`src/rtl/instr_encoder_loader_pkg.sv`:
```
// Shared encoding definitions for the instruction loader and the CPU control decoder.
// Pure declarations: no logic, no latency, no flow control.
// Mnemonics, opcodes, the R-type function prefix and error causes live here so both ends agree.
package instr_encoder_loader_pkg;

    typedef enum logic [3:0] {
        MN_RTYPE = 4'd0,
        MN_LI    = 4'd1,
        MN_LUI   = 4'd2,
        MN_ADDI  = 4'd3,
        MN_ANDI  = 4'd4,
        MN_ORI   = 4'd5,
        MN_B     = 4'd6,
        MN_BEQ   = 4'd7,
        MN_BNE   = 4'd8,
        MN_LB    = 4'd9,
        MN_SB    = 4'd10,
        MN_LW    = 4'd11,
        MN_SW    = 4'd12,
        MN_NOP   = 4'd13
    } mnem_e;

    localparam logic [5:0] OP_RTYPE = 6'b100000;
    localparam logic [5:0] OP_LI    = 6'b111000;
    localparam logic [5:0] OP_LUI   = 6'b111001;
    localparam logic [5:0] OP_ADDI  = 6'b110000;
    localparam logic [5:0] OP_ANDI  = 6'b110010;
    localparam logic [5:0] OP_ORI   = 6'b110011;
    localparam logic [5:0] OP_B     = 6'b111111;
    localparam logic [5:0] OP_BEQ   = 6'b000000;
    localparam logic [5:0] OP_BNE   = 6'b000001;
    localparam logic [5:0] OP_LB    = 6'b000011;
    localparam logic [5:0] OP_SB    = 6'b000111;
    localparam logic [5:0] OP_LW    = 6'b001111;
    localparam logic [5:0] OP_SW    = 6'b011111;

    localparam logic [1:0] RTYPE_FUNC_PREFIX = 2'b11;

    localparam logic [1:0] CAUSE_NONE     = 2'd0;
    localparam logic [1:0] CAUSE_ILLEGAL  = 2'd1;
    localparam logic [1:0] CAUSE_ZERO_BEQ = 2'd2;
    localparam logic [1:0] CAUSE_OVERFLOW = 2'd3;

    typedef enum logic [2:0] {
        ST_IDLE,
        ST_LOAD,
        ST_WRITE,
        ST_PAD,
        ST_RELEASE,
        ST_ERROR
    } state_e;

    typedef struct packed {
        logic [3:0]  mnem;
        logic [4:0]  rs;
        logic [4:0]  rd;
        logic [4:0]  rt;
        logic [3:0]  alu_op;
        logic [15:0] imm;
    } instr_fields_t;

    function automatic logic [31:0] i_word(input logic [5:0] op, input logic [4:0] rs,
                                           input logic [4:0] rd, input logic [15:0] imm);
        return {op, rs, rd, imm};
    endfunction

endpackage

```
`src/rtl/instr_encoder_loader_word_encoder.sv`:
```
// Purpose: combinational mnemonic/fields to 32-bit instruction word plus illegal/zero-BEQ flags.
// Latency: zero cycles (pure combinational).
// Backpressure: none; the caller decides when the result is captured.
module instr_word_encoder
    import instr_encoder_loader_pkg::*;
(
    input  instr_fields_t fields,
    output logic [31:0]   word,
    output logic          illegal,
    output logic          zero_beq
);

    // Operands a mnemonic does not use are encoded as zero.
    always_comb begin
        word    = '0;
        illegal = 1'b0;
        case (fields.mnem)
            MN_RTYPE: word = {OP_RTYPE, fields.rs, fields.rd, fields.rt, 5'b0,
                              RTYPE_FUNC_PREFIX, fields.alu_op};
            MN_LI:    word = i_word(OP_LI,   5'd0,      fields.rd, fields.imm);
            MN_LUI:   word = i_word(OP_LUI,  5'd0,      fields.rd, fields.imm);
            MN_ADDI:  word = i_word(OP_ADDI, fields.rs, fields.rd, fields.imm);
            MN_ANDI:  word = i_word(OP_ANDI, fields.rs, fields.rd, fields.imm);
            MN_ORI:   word = i_word(OP_ORI,  fields.rs, fields.rd, fields.imm);
            MN_B:     word = i_word(OP_B,    5'd0,      5'd0,      fields.imm);
            MN_BEQ:   word = i_word(OP_BEQ,  fields.rs, fields.rd, fields.imm);
            MN_BNE:   word = i_word(OP_BNE,  fields.rs, fields.rd, fields.imm);
            MN_LB:    word = i_word(OP_LB,   fields.rs, fields.rd, fields.imm);
            MN_SB:    word = i_word(OP_SB,   fields.rs, fields.rd, fields.imm);
            MN_LW:    word = i_word(OP_LW,   fields.rs, fields.rd, fields.imm);
            MN_SW:    word = i_word(OP_SW,   fields.rs, fields.rd, fields.imm);
            MN_NOP:   word = '0;
            default:  illegal = 1'b1;
        endcase
    end

    // An all-zero BEQ would be indistinguishable from NOP at the decoder.
    assign zero_beq = (fields.mnem == MN_BEQ) && (word == 32'h0);

endmodule

```
`src/rtl/instr_encoder_loader.sv`:
```
// Purpose: encode a host instruction stream and write it sequentially into instruction memory,
// holding the CPU in reset until done (LOADER_NOP_PAD_EN: zero-fill the remaining words).
// Latency: beat accepted at N is written at N+1; backpressure: in_ready only in LOAD (1 word / 2 cycles).
module instr_encoder_loader
    import instr_encoder_loader_pkg::*;
#(
    parameter int DEPTH  = 1024,
    parameter int ADDR_W = $clog2(DEPTH)
) (
    input  logic              clk,
    input  logic              Reset,
    input  logic              start,
    input  logic              in_valid,
    output logic              in_ready,
    input  logic              in_last,
    input  logic [3:0]        in_mnem,
    input  logic [4:0]        in_rs,
    input  logic [4:0]        in_rd,
    input  logic [4:0]        in_rt,
    input  logic [3:0]        in_alu_op,
    input  logic [15:0]       in_imm,
    output logic              Mem_WrEn,
    output logic [ADDR_W-1:0] Mem_Addr,
    output logic [31:0]       Mem_WrData,
    output logic              cpu_hold,
    output logic              busy,
    output logic              err,
    output logic [1:0]        err_cause,
    output logic [ADDR_W:0]   word_count
);

    localparam logic [ADDR_W:0] DEPTH_W = (ADDR_W + 1)'(DEPTH);

    state_e          state_q, state_d;
    logic [ADDR_W:0] addr_q;
    logic [ADDR_W:0] wc_q;
    logic [31:0]     wdata_q;
    logic            last_q;
    logic            hold_q;
    logic            err_q;
    logic [1:0]      cause_q;

    instr_fields_t   fields;
    logic [31:0]     enc_word;
    logic            enc_illegal;
    logic            enc_zero_beq;
    logic [ADDR_W:0] addr_inc;
    logic            at_end;
    logic            restart;

    assign fields = '{mnem: in_mnem, rs: in_rs, rd: in_rd, rt: in_rt,
                      alu_op: in_alu_op, imm: in_imm};

    instr_word_encoder u_enc (
        .fields   (fields),
        .word     (enc_word),
        .illegal  (enc_illegal),
        .zero_beq (enc_zero_beq)
    );

    assign addr_inc = addr_q + 1'b1;
    assign at_end   = (addr_inc == DEPTH_W);
    assign restart  = start && ((state_q == ST_IDLE) || (state_q == ST_ERROR));

    always_ff @(posedge clk or negedge Reset) begin
        if (!Reset) begin
            state_q <= ST_IDLE;
        end else begin
            state_q <= state_d;
        end
    end

    always_comb begin
        state_d  = state_q;
        in_ready = 1'b0;
        Mem_WrEn = 1'b0;
        busy     = 1'b0;
        case (state_q)
            ST_IDLE: begin
                if (start) state_d = ST_LOAD;
            end
            ST_LOAD: begin
                in_ready = 1'b1;
                busy     = 1'b1;
                if (in_valid) begin
                    state_d = (enc_illegal || enc_zero_beq) ? ST_ERROR : ST_WRITE;
                end
            end
            ST_WRITE: begin
                Mem_WrEn = 1'b1;
                busy     = 1'b1;
                if (last_q) begin
`ifdef LOADER_NOP_PAD_EN
                    state_d = at_end ? ST_RELEASE : ST_PAD;
`else
                    state_d = ST_RELEASE;
`endif
                end else if (at_end) begin
                    state_d = ST_ERROR;
                end else begin
                    state_d = ST_LOAD;
                end
            end
`ifdef LOADER_NOP_PAD_EN
            ST_PAD: begin
                Mem_WrEn = 1'b1;
                busy     = 1'b1;
                if (at_end) state_d = ST_RELEASE;
            end
`endif
            ST_RELEASE: begin
                state_d = ST_IDLE;
            end
            ST_ERROR: begin
                if (start) state_d = ST_LOAD;
            end
            default: state_d = ST_IDLE;
        endcase
    end

    always_ff @(posedge clk or negedge Reset) begin
        if (!Reset) begin
            addr_q  <= '0;
            wc_q    <= '0;
            wdata_q <= '0;
            last_q  <= 1'b0;
            hold_q  <= 1'b1;
            err_q   <= 1'b0;
            cause_q <= CAUSE_NONE;
        end else begin
            if (restart) begin
                addr_q  <= '0;
                wc_q    <= '0;
                err_q   <= 1'b0;
                cause_q <= CAUSE_NONE;
                hold_q  <= 1'b1;
            end
            if (state_q == ST_LOAD && in_valid) begin
                wdata_q <= enc_word;
                last_q  <= in_last;
                if (enc_illegal) begin
                    err_q   <= 1'b1;
                    cause_q <= CAUSE_ILLEGAL;
                end else if (enc_zero_beq) begin
                    err_q   <= 1'b1;
                    cause_q <= CAUSE_ZERO_BEQ;
                end
            end
            if (state_q == ST_WRITE) begin
                addr_q <= addr_inc;
                wc_q   <= wc_q + 1'b1;
                if (!last_q && at_end) begin
                    err_q   <= 1'b1;
                    cause_q <= CAUSE_OVERFLOW;
                end
            end
            // Padding keeps advancing the address but not the program word count.
            if (state_q == ST_PAD) addr_q <= addr_inc;
            if (state_d == ST_PAD) wdata_q <= '0;
            if (state_d == ST_RELEASE) hold_q <= 1'b0;
            if (state_d == ST_ERROR) hold_q <= 1'b1;
        end
    end

    assign Mem_Addr   = addr_q[ADDR_W-1:0];
    assign Mem_WrData = wdata_q;
    assign cpu_hold   = hold_q;
    assign err        = err_q;
    assign err_cause  = cause_q;
    assign word_count = wc_q;

endmodule

```
`config.mk`:
```
export PLATFORM = ihp-sg13g2
export DESIGN_NAME = instr_encoder_loader
export DESIGN_NICKNAME = d
export VERILOG_FILES = /design/src/rtl/instr_encoder_loader_pkg.sv /design/src/rtl/instr_encoder_loader_word_encoder.sv /design/src/rtl/instr_encoder_loader.sv
export SDC_FILE = /design/constraint.sdc
export NUM_CORES = 1
export LEC_CHECK = 0
export ABC_CLOCK_PERIOD_IN_PS = 1820
export BUFFER_PORTS_ARGS = -buffer_cell sg13g2_buf_2
export CAP_MARGIN = 5
export CORE_MARGIN = 20
export CORE_UTILIZATION = 53
export DETAILED_ROUTE_END_ITERATION = 6
export PLACE_DENSITY = 0.81
export SETUP_SLACK_MARGIN = 0.5
export SLEW_MARGIN = 20
export SYNTH_ARGS = -nofsm -noshare
export SYNTH_HDL_FRONTEND = slang
export SYNTH_SLANG_ARGS = --single-unit
```
`constraint.sdc`:
```
create_clock -name clk -period 1.82 [get_ports clk]
set_input_delay 0.364 -clock clk [delete_from_list [all_inputs] [get_ports clk]]
set_output_delay 0.364 -clock clk [all_outputs]
set_load 0.005 [all_outputs]
```
==> results of run 1 <==
## through the flow
stage	area (um^2)	hold slack [ps]
after global routing	7690	189
after global placement	7060	272
final	7690	209
after floorplan	6180	270
after detailed placement	7060	276
after CTS	7540	191
## critical path: cells and delay by family (launching register included)
family / cells / cell delay (ps)
compound gates: 1 / 40
buf+inv: 2 / 190
flops: 1 / 180
simple gates: 2 / 200
## per-layer routing
layer,track usage,part of all wire
Metal5,0,0.0015
Metal4,0.00213,0.038
Metal3,0.125,0.43
Metal2,0.233,0.53
## placed cells by master, fill, tap and decap left out, types with 11 or more instances in the layout
master           instances
sg13g2_mux2_1           11
sg13g2_inv_1            31
sg13g2_o21ai_1          54
sg13g2_buf_1            43
sg13g2_buf_2           117
sg13g2_a22oi_1          15
sg13g2_a21oi_1          24
sg13g2_buf_8            16
sg13g2_nand3_1          22
sg13g2_dfrbpq_1         60
sg13g2_nand2_1          40
sg13g2_nor2_1           25
## registers in the layout, summed over array words and instances (netlist names)
name,count
Mem_WrData,32
cpu_hold,1
addr_q,11
err,1
word_count,11
state_q,3
err_cause,2
last_q,1
## area by class of cell
| class | count | area (um^2) | share of cell area |
|---|---|---|---|
| repair buffers | 161 | 1390 | 0.181 |
| clock inverters | 2 | 10.9 | 0.00142 |
| clock buffers | 17 | 392 | 0.0510 |
| multi-input cells | 270 | 2690 | 0.350 |
| inverters | 30 | 165 | 0.0215 |
| flip-flops and latches | 62 | 3040 | 0.395 |
## Yosys cell counts
library cell,n
sg13g2_xor2_1,1
sg13g2_buf_8,3
sg13g2_and2_1,11
sg13g2_nor4_2,2
sg13g2_inv_1,30
sg13g2_and3_1,4
sg13g2_and4_1,5
sg13g2_buf_1,27
sg13g2_nor2b_2,1
sg13g2_a22oi_1,15
sg13g2_nor4_1,8
sg13g2_nand3b_1,3
sg13g2_or2_1,1
sg13g2_or3_1,1
sg13g2_nor2_1,26
sg13g2_nor2_2,1
sg13g2_a21o_1,8
sg13g2_nand3_1,22
sg13g2_a221oi_1,3
sg13g2_o21ai_1,54
sg13g2_a21oi_1,24
sg13g2_nor2b_1,5
sg13g2_xnor2_1,3
sg13g2_nand2b_1,10
sg13g2_mux2_1,12
sg13g2_nand4_1,6
sg13g2_buf_2,3
sg13g2_nor3_1,4
sg13g2_nand2_1,40
sg13g2_dfrbpq_1,62
## cells by family (layout without fill, tap and decap cells)
kind of cell / after synthesis / in the layout / synth area share
and+or+nand+nor: 150 / 150 / 0.220
AOI/OAI and AO/OA: 104 / 104 / 0.165
buffers and inverters: 63 / 210 / 0.0745
DFF: 62 / 62 / 0.495
muxes: 12 / 12 / 0.0355
xor gates and xnor gates: 4 / 4 / 0.00946
## worst min-delay path by stage
stage | from | end | cells past startpoint
finish | in_imm[8] | Mem_WrData[8] | 3
global route | in_imm[6] | Mem_WrData[6] | 3
CTS | in_imm[8] | Mem_WrData[8] | 3
detailed placement | Mem_WrData[1] | Mem_WrData[1] | 2
global placement | Mem_WrData[25] | Mem_WrData[25] | 2
floorplan | Mem_WrData[21] | Mem_WrData[21] | 2
## what timing repair did
item,CTS,global route
pin swaps,0,9
hold buffers,0,0
setup buffers,10,10
endpoints found under the setup margin,3,17
resized for setup,4,20
## report_power, final
part           internal (W)  switching [W]
clock              0.000663       0.000374
sequential          0.00245       0.000172
combinational      0.000571       0.000624
==> reports/metrics.csv, run 1 <==
stage,metric,value,unit
finish,layout-drive-gt1-share,0.279,
setup_path,worst_case_register_to_register_setup_slack,570,ps
floorplanning,num_tap_cells,0,
sta,maxSlewViolCount,0,
floorplanning,top_level_ports,104,
global_routing,groute.usage.overall,0.0866,
sta,fanout_violations,1,
global_routing,antenna_found_initial,0,
drt,route.final.wire_length,14000,um
clock_network,worstSkewPairLatency,330,ps
synth,synth_warnings,1,
drt,routed-wl-metal4,527,um
drt,routed-via-count,3346,
floorplanning,die-height,148,um
placed_design,dp_worst_setup_slack,168,ps
synth,yosysUniqueCellTypes,30,
floorplanning,die-width,148,um
setup_path,worst_path_most_repeated_cell,sg13g2_buf_2,
placed_design,placed_cells_incl_taps,503,
power_and_ir_drop,fin_total_pwr,0.00485,W
clock_network,cts_buffers,17,
floorplanning,initial_core_util,0.562,
setup_path,cells_traversed_along_the_worst_timing_path,"nor2b_2, nand2b_2, buf_2, o21ai_1, buf_2",
clock_network,tritoncts_clock_tree,done,
power_and_ir_drop,power.density,631,nW/um^2
sta,timing.slew.headroom,0.895,
run,maxCapViolations,0,
synth,synth_largest_type_area_fraction,0.495,
clock_network,root_buffer,sg13g2_buf_4,
placed_design,dp_hpwl,10700,um
synth,syn_area_per_cell,15.5,um^2
setup_path,worst_r2r_endpoint,err_cause[0],
setup_path,worst-setup-path-type,register to output port,
power_and_ir_drop,power_leakage,248,nW
clock_network,cts_max_level,4,
clock_network,cts-root-to-sink-buffers,2,
sta,total_negative_slack_for_setup_checks,0,ps
synth,synthCells,395,
floorplanning,die_area,21800,um^2
placed_design,globalplace.congestion,0.525,
finish,layout.core_utilization,0.704,
drt,routedWlPerCell,25.8,um
sta,hold_viol,0,
drt,antenna_violating_nets_post_route,0,
synth,synth.net_count,439,
sta,postLayoutSetupSlackWorst,512,ps
drt,metal3RoutedLength,5990,um
placed_design,port_buf_inserts,103,
setup_path,critPathSlowestCell,sg13g2_dfrbpq_2,
drt,wl_metal2,7450,um
finish,finish.net_count,586,
drt,via_per_inst,6.17,
finish,final_cells,542,
sta,min_period_over_period,0.719,
setup_path,critPathCaptureType,output port,
sta,period_minus_slack,1310,ps
sta,setup_viol,0,
sta,clock-skew-final,3.28,ps
sta,unrepaired_setup_endpoints_after_global_routing,true,
setup_path,critPathLaunch,state_q[1],
finish,antenna-diode-count,0,
global_routing,grt_first_pass_wirelength,21000,um
run_status,status,finished with violations,
drt,drc_errors,0,
global_routing,global_route.overflow_total,0,
clock_network,clkTransAtPathRegs,30,ps
global_routing,via_count_of_the_first_global_routing_pass,3210,
floorplanning,std_cell_rows,27,
setup_path,cp_max_fo,4,
setup_path,worstPathArrival,940,ps
finish,area_growth,25.2,%
setup_path,critPathMaxStageDelay,180,ps
finish,fillers,534,
drt,detailedRoute.firstPassIterationCount,4,
hold_path,worstHoldPathType,primary input to register,
setup_path,required,1460,ps
synth,synth.top_cells.by_area,"sg13g2_dfrbpq_1 (49%), sg13g2_o21ai_1 (8.0%), sg13g2_nand2_1 (4.7%)",
synth,syn_area,6140,um^2
global_routing,largest_net_degree_at_the_start_of_global_routing,17,
setup_path,worstSetupStartpointType,register,
drt,first_iter_violations,285,
setup_path,worst_r2r_path_depth,6,
synth,synth_register_bits,62,
sta,max_freq,765,MHz
synth,synth.largest_area_cell,sg13g2_dfrbpq_1,
setup_path,setup.worst_path.end,busy,
setup_path,reg_to_reg_critical_path_startpoint,addr_q[0],
power_and_ir_drop,vdd.ir_drop.worst,10.3,mV
floorplanning,fp.coreArea,10900,um^2
clock_network,clock_sinks,62,
synth,register_area_share_after_synthesis,0.495,
sta,worst-slew-pin-transition,264,ps
run_status,violations,fanout limit,
Note: power is estimated with default switching activity, not from simulation.
==> run 2, diff against run 1 <==
--- a/config.mk
+++ b/config.mk
@@ -5,7 +5,7 @@
 export SDC_FILE = /design/constraint.sdc
 export NUM_CORES = 1
 export LEC_CHECK = 0
-export ABC_CLOCK_PERIOD_IN_PS = 1820
+export ABC_CLOCK_PERIOD_IN_PS = 1300
 export BUFFER_PORTS_ARGS = -buffer_cell sg13g2_buf_2
 export CAP_MARGIN = 5
 export CORE_MARGIN = 20
==> constraint.sdc (replaced) <==
create_clock -name clk -period 1.3 [get_ports clk]
set_input_delay 0.26 -clock clk [delete_from_list [all_inputs] [get_ports clk]]
set_output_delay 0.26 -clock clk [all_outputs]
set_load 0.005 [all_outputs]
==> run 2 against run 1 <==
The flow finishes with violations (fanout limit, setup timing); via count grew 45%; non-clock buffer count grew 153; sequential share of layout area shrank 8.6 points; critical path type is now register to register; largest cell class is now non-clock buffers; highest routed layer unchanged.
==> reports/metrics.csv, run 2 (synthesized netlist as in run 1, its figures left out) <==
stage,metric,value,unit,change
floorplanning,die-height,148,um,unchanged
drt,routedWlPerCell,33.4,um,+29%
finish,layout.cell_area.non_filler,10100,um^2,+31%
run_status,violations,"fanout limit, setup timing",,
power_and_ir_drop,power_leakage,176,nW,-29%
finish,final_cell_mix,"sg13g2_buf_1 (165), sg13g2_buf_2 (116), sg13g2_o21ai_1 (54)",,
finish,area_of_the_multi_input_gates,2840,um^2,+5.5%
clock_network,clkTransAtPathRegs,40,ps,about the same
sta,worst-slew-pin-transition,328,ps,+63.6 ps
hold_path,hold_path_depth,3,,unchanged
setup_path,cp_max_fo,6,,+2
sta,maxSlewViolCount,0,,unchanged
drt,detailedRoute.firstPassIterationCount,5,,+1
power_and_ir_drop,power.density,901,nW/um^2,+43%
clock_network,clock_sinks,62,,unchanged
finish,area_growth,63.7,%,
floorplanning,die_area,21800,um^2,unchanged
finish,seq_area,3110,um^2,+2.4%
setup_path,worst_r2r_endpoint,state_q[0],,
clock_network,cts_buffers,17,,unchanged
sta,total_negative_slack_for_setup_checks,-42.2,ps,-42.2 ps
drt,routed-wl-metal4,3680,um,+600%
drt,first_iter_violations,616,,+120%
setup_path,worstPathArrival,1540,ps,+600 ps
global_routing,antenna_found_initial,0,,unchanged
global_routing,largest_net_degree_at_the_start_of_global_routing,17,,unchanged
setup_path,reg_to_reg_critical_path_startpoint,state_q[2],,
power_and_ir_drop,vdd.ir_drop.worst,17.2,mV,+67%
drt,drc_errors,0,,unchanged
floorplanning,std_cell_rows,27,,unchanged
floorplanning,fp.coreArea,10900,um^2,unchanged
hold_path,worstHoldStart,in_imm[8],,
sta,timing.slew.headroom,0.869,,-0.0253
global_routing,groute.usage.overall,0.112,,+0.0259
hold_path,worstHoldPathType,primary input to register,,
clock_network,cts-root-to-sink-buffers,2,,unchanged
setup_path,worst_case_register_to_register_setup_slack,-20,ps,-590 ps
sta,setup_viol,2,,+2
floorplanning,top_level_ports,104,,unchanged
sta,hold_viol,0,,unchanged
run_status,status,finished with violations,,
floorplanning,initial_core_util,0.562,,unchanged
global_routing,grt_first_pass_wirelength,27200,um,+29%
placed_design,port_buf_inserts,103,,unchanged
setup_path,worst_r2r_path_depth,9,,+3
clock_network,post_cts_hold_buffer_count,0,,unchanged
global_routing,via_count_of_the_first_global_routing_pass,4071,,+27%
drt,wl_metal2,11400,um,+53%
global_routing,global_route.overflow_total,0,,unchanged
drt,routed-via-count,4847,,+45%
finish,layout-drive-gt1-share,0.383,,+0.104
sta,min_period_over_period,1.02,,
sta,period_minus_slack,1320,ps,
drt,antenna_violating_nets_post_route,0,,unchanged
floorplanning,num_tap_cells,0,,unchanged
sta,max_freq,756,MHz,
finish,fillers,265,,-50%
finish,largest_register_ffs,32,,unchanged
finish,antenna-diode-count,0,,unchanged
floorplanning,die-width,148,um,unchanged
setup_path,critPathCaptureType,register,,
sta,fanout_violations,1,,unchanged
sta,clock-skew-final,7.10,ps,+3.82 ps
sta,postLayoutSetupSlackWorst,-23.2,ps,-535 ps
placed_design,dp_hpwl,11300,um,+5.8%
setup_path,required,1520,ps,+60 ps
setup_path,worstSetupStartpointType,register,,
setup_path,worst-setup-path-type,register to register,,
placed_design,globalplace.congestion,0.551,,+4.8%
clock_network,tritoncts_clock_tree,done,,
clock_network,worstSkewPairLatency,340,ps,about the same
placed_design,dpl_cell_area,7490,um^2,+6.1%
hold_path,endpoint_with_the_worst_hold_slack,Mem_WrData[8],,
finish,finish.net_count,739,,+26%
placed_design,dp_worst_setup_slack,-163,ps,-331 ps
drt,via_per_inst,6.85,,+11%
sta,unrepaired_setup_endpoints_after_global_routing,true,,
clock_network,root_buffer,sg13g2_buf_4,,
clock_network,cts_max_level,4,,unchanged
run,maxCapViolations,0,,unchanged
drt,metal3RoutedLength,8480,um,+41%
finish,most_common_cell_after_layout_fill_and_taps_aside,sg13g2_buf_1,,
drt,route.final.wire_length,23600,um,+69%
[run 2: final cells by class]
type	count	area share
clock inverter	2	0.00108
inverter	30	0.0179
clock buffer	30	0.0484
timing repair buffer	314	0.340
sequential	62	0.310
multi-input combinational	270	0.283
[run 2: how the worst max path moves through the flow]
stage / start / slack (ps) / to
6_report: state_q[2] / -20 / state_q[0]
3_5_place_dp: in_mnem[0] / -160 / err_cause[0]
2_1_floorplan: in_mnem[1] / -50 / cpu_hold
3_3_place_gp: in_mnem[0] / -100 / err_cause[0]
5_1_grt: state_q[2] / -80 / state_q[0]
4_1_cts: state_q[1] / 30 / busy
[run 2: metal layers]
layer / GRT usage / share of wire
Metal3: 0.156 / 0.36
Metal4: 0.00853 / 0.16
Metal5: 0 / 0.0038
Metal2: 0.305 / 0.48
[run 2: power breakdown]
part           internal [W]  switching (W)  total (W)
Combinational       0.00201        0.00157    0.00358
Clock               0.00104       0.000652    0.00170
Sequential          0.00349       0.000297    0.00378
Total               0.00654        0.00252    0.00906
[run 2: repair_timing]
item | CTS | global route
resized for setup | 102 | 69
endpoints found under the setup margin | 122 | 122
pin swaps | 30 | 25
setup buffers | 92 | 40
[run 2: stage by stage]
stage,cells,hold slack (ps),utilization,power (W)
6_report,708,105,0.920,0.00906
5_1_grt,708,82.9,0.920,0.00936
3_5_place_dp,544,275,0.686,0.00538
2_1_floorplan,395,270,-,0.00469
3_3_place_gp,544,272,0.686,0.00531
4_1_cts,668,90.4,0.849,0.00786
[run 2: worst max-delay path, cell delays in order (launching register included)]
cell and delay [ps]:
sg13g2_dfrbpq_2 190, sg13g2_buf_2 90, sg13g2_buf_8 90, sg13g2_xnor2_1 110, sg13g2_nand3b_1 80, sg13g2_buf_2 130
sg13g2_buf_8 100, sg13g2_nand3_1 120, sg13g2_a21o_1 150, sg13g2_a21o_1 130
==> run 3, diff against run 2 <==
--- a/config.mk
+++ b/config.mk
@@ -11,7 +11,9 @@
 export CORE_MARGIN = 20
 export CORE_UTILIZATION = 53
 export DETAILED_ROUTE_END_ITERATION = 6
-export PLACE_DENSITY = 0.81
+export GPL_ROUTABILITY_DRIVEN = 0
+export PLACE_DENSITY_LB_ADDON = 0.2
+export REMOVE_ABC_BUFFERS = 1
 export SETUP_SLACK_MARGIN = 0.5
 export SLEW_MARGIN = 20
 export SYNTH_ARGS = -nofsm -noshare
==> run 3 against run 2 <==
The flow still finishes with violations (fanout limit, setup timing); critical path depth is 2 higher; first-iteration DRC count is 0.81% higher; clock power is 11% lower.
==> reports/metrics.csv, run 3 (synthesized netlist as in run 1, its figures left out) <==
stage,metric,value,unit,change
power_and_ir_drop,clock_network_fraction_of_total_power,0.175,,-0.012
sta,hold_viol,0,,unchanged
floorplanning,die_area,21800,um^2,unchanged
sta,unrepaired_setup_endpoints_after_global_routing,true,,
floorplanning,top_level_ports,104,,unchanged
sta,clock-skew-final,4.57,ps,-2.53 ps
drt,detailedRoute.firstPassIterationCount,5,,unchanged
power_and_ir_drop,switching_power,0.00235,W,-6.8%
drt,routed-via-count,4690,,-3.2%
finish,area_growth,60.7,%,
finish,fillers,272,,+2.6%
clock_network,clkTransAtPathRegs,30,ps,about the same
setup_path,cells_traversed_along_the_worst_timing_path,"buf_2, buf_1, buf_1, buf_1, buf_2, nand3b_1, buf_4, and2_2, buf_1, o21ai_1, o21ai_1",,
clock_network,worstSkewPairLatency,330,ps,about the same
power_and_ir_drop,swShare,0.270,,-0.00811
setup_path,worstSetupStartpointType,register,,
setup_path,required,1510,ps,about the same
power_and_ir_drop,power_report.internal_total,0.00635,W,-2.9%
power_and_ir_drop,power_share_of_the_combinational_group,0.392,,-0.003
setup_path,worst_path_bufs_invs,7,,+3
placed_design,dp_worst_setup_slack,-149,ps,+13.5 ps
finish,layout-drive-gt1-share,0.369,,-0.0141
drt,routedWlPerCell,32.5,um,-2.5%
global_routing,via_count_of_the_first_global_routing_pass,3944,,-3.1%
run_status,status,finished with violations,,
power_and_ir_drop,pwr-share-seq,0.433,,+0.015
floorplanning,num_tap_cells,0,,unchanged
sta,period_minus_slack,1410,ps,+88.5 ps
hold_path,worstHoldPathType,primary input to register,,
floorplanning,fp.coreArea,10900,um^2,unchanged
setup_path,cp_max_fo,7,,+1
drt,first_iter_violations,621,,+0.81%
placed_design,port_buf_inserts,103,,unchanged
clock_network,root_buffer,sg13g2_buf_4,,
floorplanning,die-width,148,um,unchanged
power_and_ir_drop,power.density,881,nW/um^2,-2.2%
clock_network,clock_sinks,62,,unchanged
sta,max_freq,708,MHz,-6.3%
power_and_ir_drop,vdd.ir_drop.worst,24.4,mV,+42%
clock_network,cts_max_level,4,,unchanged
global_routing,global_route.overflow_total,0,,unchanged
sta,fanout_violations,1,,unchanged
power_and_ir_drop,power_leakage,187,nW,+6.4%
clock_network,cts_buffers,17,,unchanged
global_routing,antenna_found_initial,0,,unchanged
global_routing,grt_first_pass_wirelength,27700,um,+1.7%
finish,largest_register_ffs,32,,unchanged
setup_path,critPathSlowestCell,sg13g2_dfrbpq_2,,
run,maxCapViolations,0,,unchanged
finish,finish.net_count,733,,-0.81%
floorplanning,die-height,148,um,unchanged
sta,worst-slew-pin-transition,259,ps,-68.7 ps
floorplanning,std_cell_rows,27,,unchanged
floorplanning,initial_core_util,0.562,,unchanged
clock_network,cts-root-to-sink-buffers,2,,unchanged
sta,min_period_over_period,1.09,,+0.0681
run_status,violations,"fanout limit, setup timing",,
setup_path,worst_path_most_repeated_cell,sg13g2_buf_1,,
finish,layout.core_utilization,0.903,,-0.0166
setup_path,worstPathArrival,1620,ps,+80 ps
sta,maxSlewViolCount,0,,unchanged
finish,final_cell_mix,"sg13g2_buf_1 (143), sg13g2_buf_2 (112), sg13g2_buf_8 (55)",,
sta,timing.slew.headroom,0.897,,+0.0274
global_routing,largest_net_degree_at_the_start_of_global_routing,17,,unchanged
drt,drc_errors,0,,unchanged
drt,route.final.wire_length,22400,um,-5.2%
sta,final.hold.worst_slack,113,ps,+8.65 ps
sta,setup_viol,19,,+17
drt,antenna_violating_nets_post_route,0,,unchanged
setup_path,critPathCaptureType,register,,
power_and_ir_drop,fin_total_pwr,0.00870,W,-4.0%
finish,most_common_cell_after_layout_fill_and_taps_aside,sg13g2_buf_1,,
drt,via_per_inst,6.81,,-0.57%
finish,antenna-diode-count,0,,unchanged
setup_path,worst-setup-path-type,register to register,,
setup_path,critPathMaxStageDelay,190,ps,about the same
clock_network,tritoncts_clock_tree,done,,
global_routing,groute.usage.overall,0.114,,+0.00171
sta,postLayoutSetupSlackWorst,-112,ps,-88.5 ps
sta,total_negative_slack_for_setup_checks,-637,ps,-595 ps
placed_design,dp_hpwl,11400,um,+0.31%
setup_path,kind_of_cell_adding_the_most_delay_to_the_critical_path,buffers and inverters,,
## run 3: cell count changes in the layout (fill, tap and decap cells not counted), moves of 4 or more
cell	delta
sg13g2_buf_4	+4
sg13g2_a21oi_1	+5
sg13g2_buf_8	+4
sg13g2_dfrbpq_2	-6
sg13g2_a21oi_2	-5
sg13g2_dfrbpq_1	+6
sg13g2_nand2_1	+7
sg13g2_buf_1	-22
sg13g2_nand2_2	-7
sg13g2_buf_2	-4
## run 3: cell type report
type | instances | area [um^2] | share of cell area
inverter | 30 | 169 | 0.0171
sequential | 62 | 3100 | 0.314
timing repair buffer | 308 | 3420 | 0.347
clock inverter | 2 | 10.9 | 0.00110
clock buffer | 17 | 392 | 0.0397
multi-input combinational | 270 | 2770 | 0.281
## run 3: final timing paths
check | startpoint | to | slack, ps | depth (start not counted)
hold / removal | in_rs[1] | Mem_WrData[22] | 110 | 3
max in group asynchronous | Reset | state_q[1] | 700 | 3
setup reg to reg | state_q[1] | word_count[2] | -110 | 11
hold reg to reg | Mem_WrData[23] | Mem_WrData[23] | 300 | 2
min in group asynchronous | Reset | Mem_WrData[28] | 250 | 2
setup / recovery | state_q[1] | word_count[2] | -110 | 11
## run 3: per-layer routing
layer   wire length (um)  vias to the layer above  global-route usage  share of wire
Metal5                78                        -                   0         0.0035
Metal4              3220                       19             0.00597           0.14
Metal3              8140                      500               0.156           0.36
Metal2             11000                     2166               0.316           0.49
Metal1                 -                     2005                   -              -
## run 3: per-stage QoR
stage,std cells,cell area [um^2]
after floorplan,362,5850
after global placement,559,7500
after detailed placement,559,7500
after CTS,659,9280
after global routing,689,9870
final,689,9870
## run 3: repair_timing
| item | 4_1_cts | 5_1_grt |
|---|---|---|
| hold buffers | 0 | 0 |
| setup buffers | 81 | 30 |
| pin swaps | 61 | 13 |
| resized for setup | 129 | 46 |
| endpoints found under the setup margin | 122 | 122 |
## run 3: power groups by stage
stage / sequential (W) / clock (W) / combinational, W
2_1_floorplan: 0.00367 / 0 / 0.000732
3_3_place_gp: 0.00366 / 0 / 0.00165
3_5_place_dp: 0.00367 / 0 / 0.00171
4_1_cts: 0.00368 / 0.00148 / 0.00269
5_1_grt: 0.00379 / 0.00160 / 0.00360
6_report: 0.00376 / 0.00152 / 0.00341
## run 3: worst register-to-register path, delay by kind of cell (launching register included)
| kind | cells | stage delay [ps] |
|---|---|---|
| flops | 1 | 190 |
| simple gates | 2 | 300 |
| compound gates | 2 | 180 |
| buf+inv | 7 | 620 |
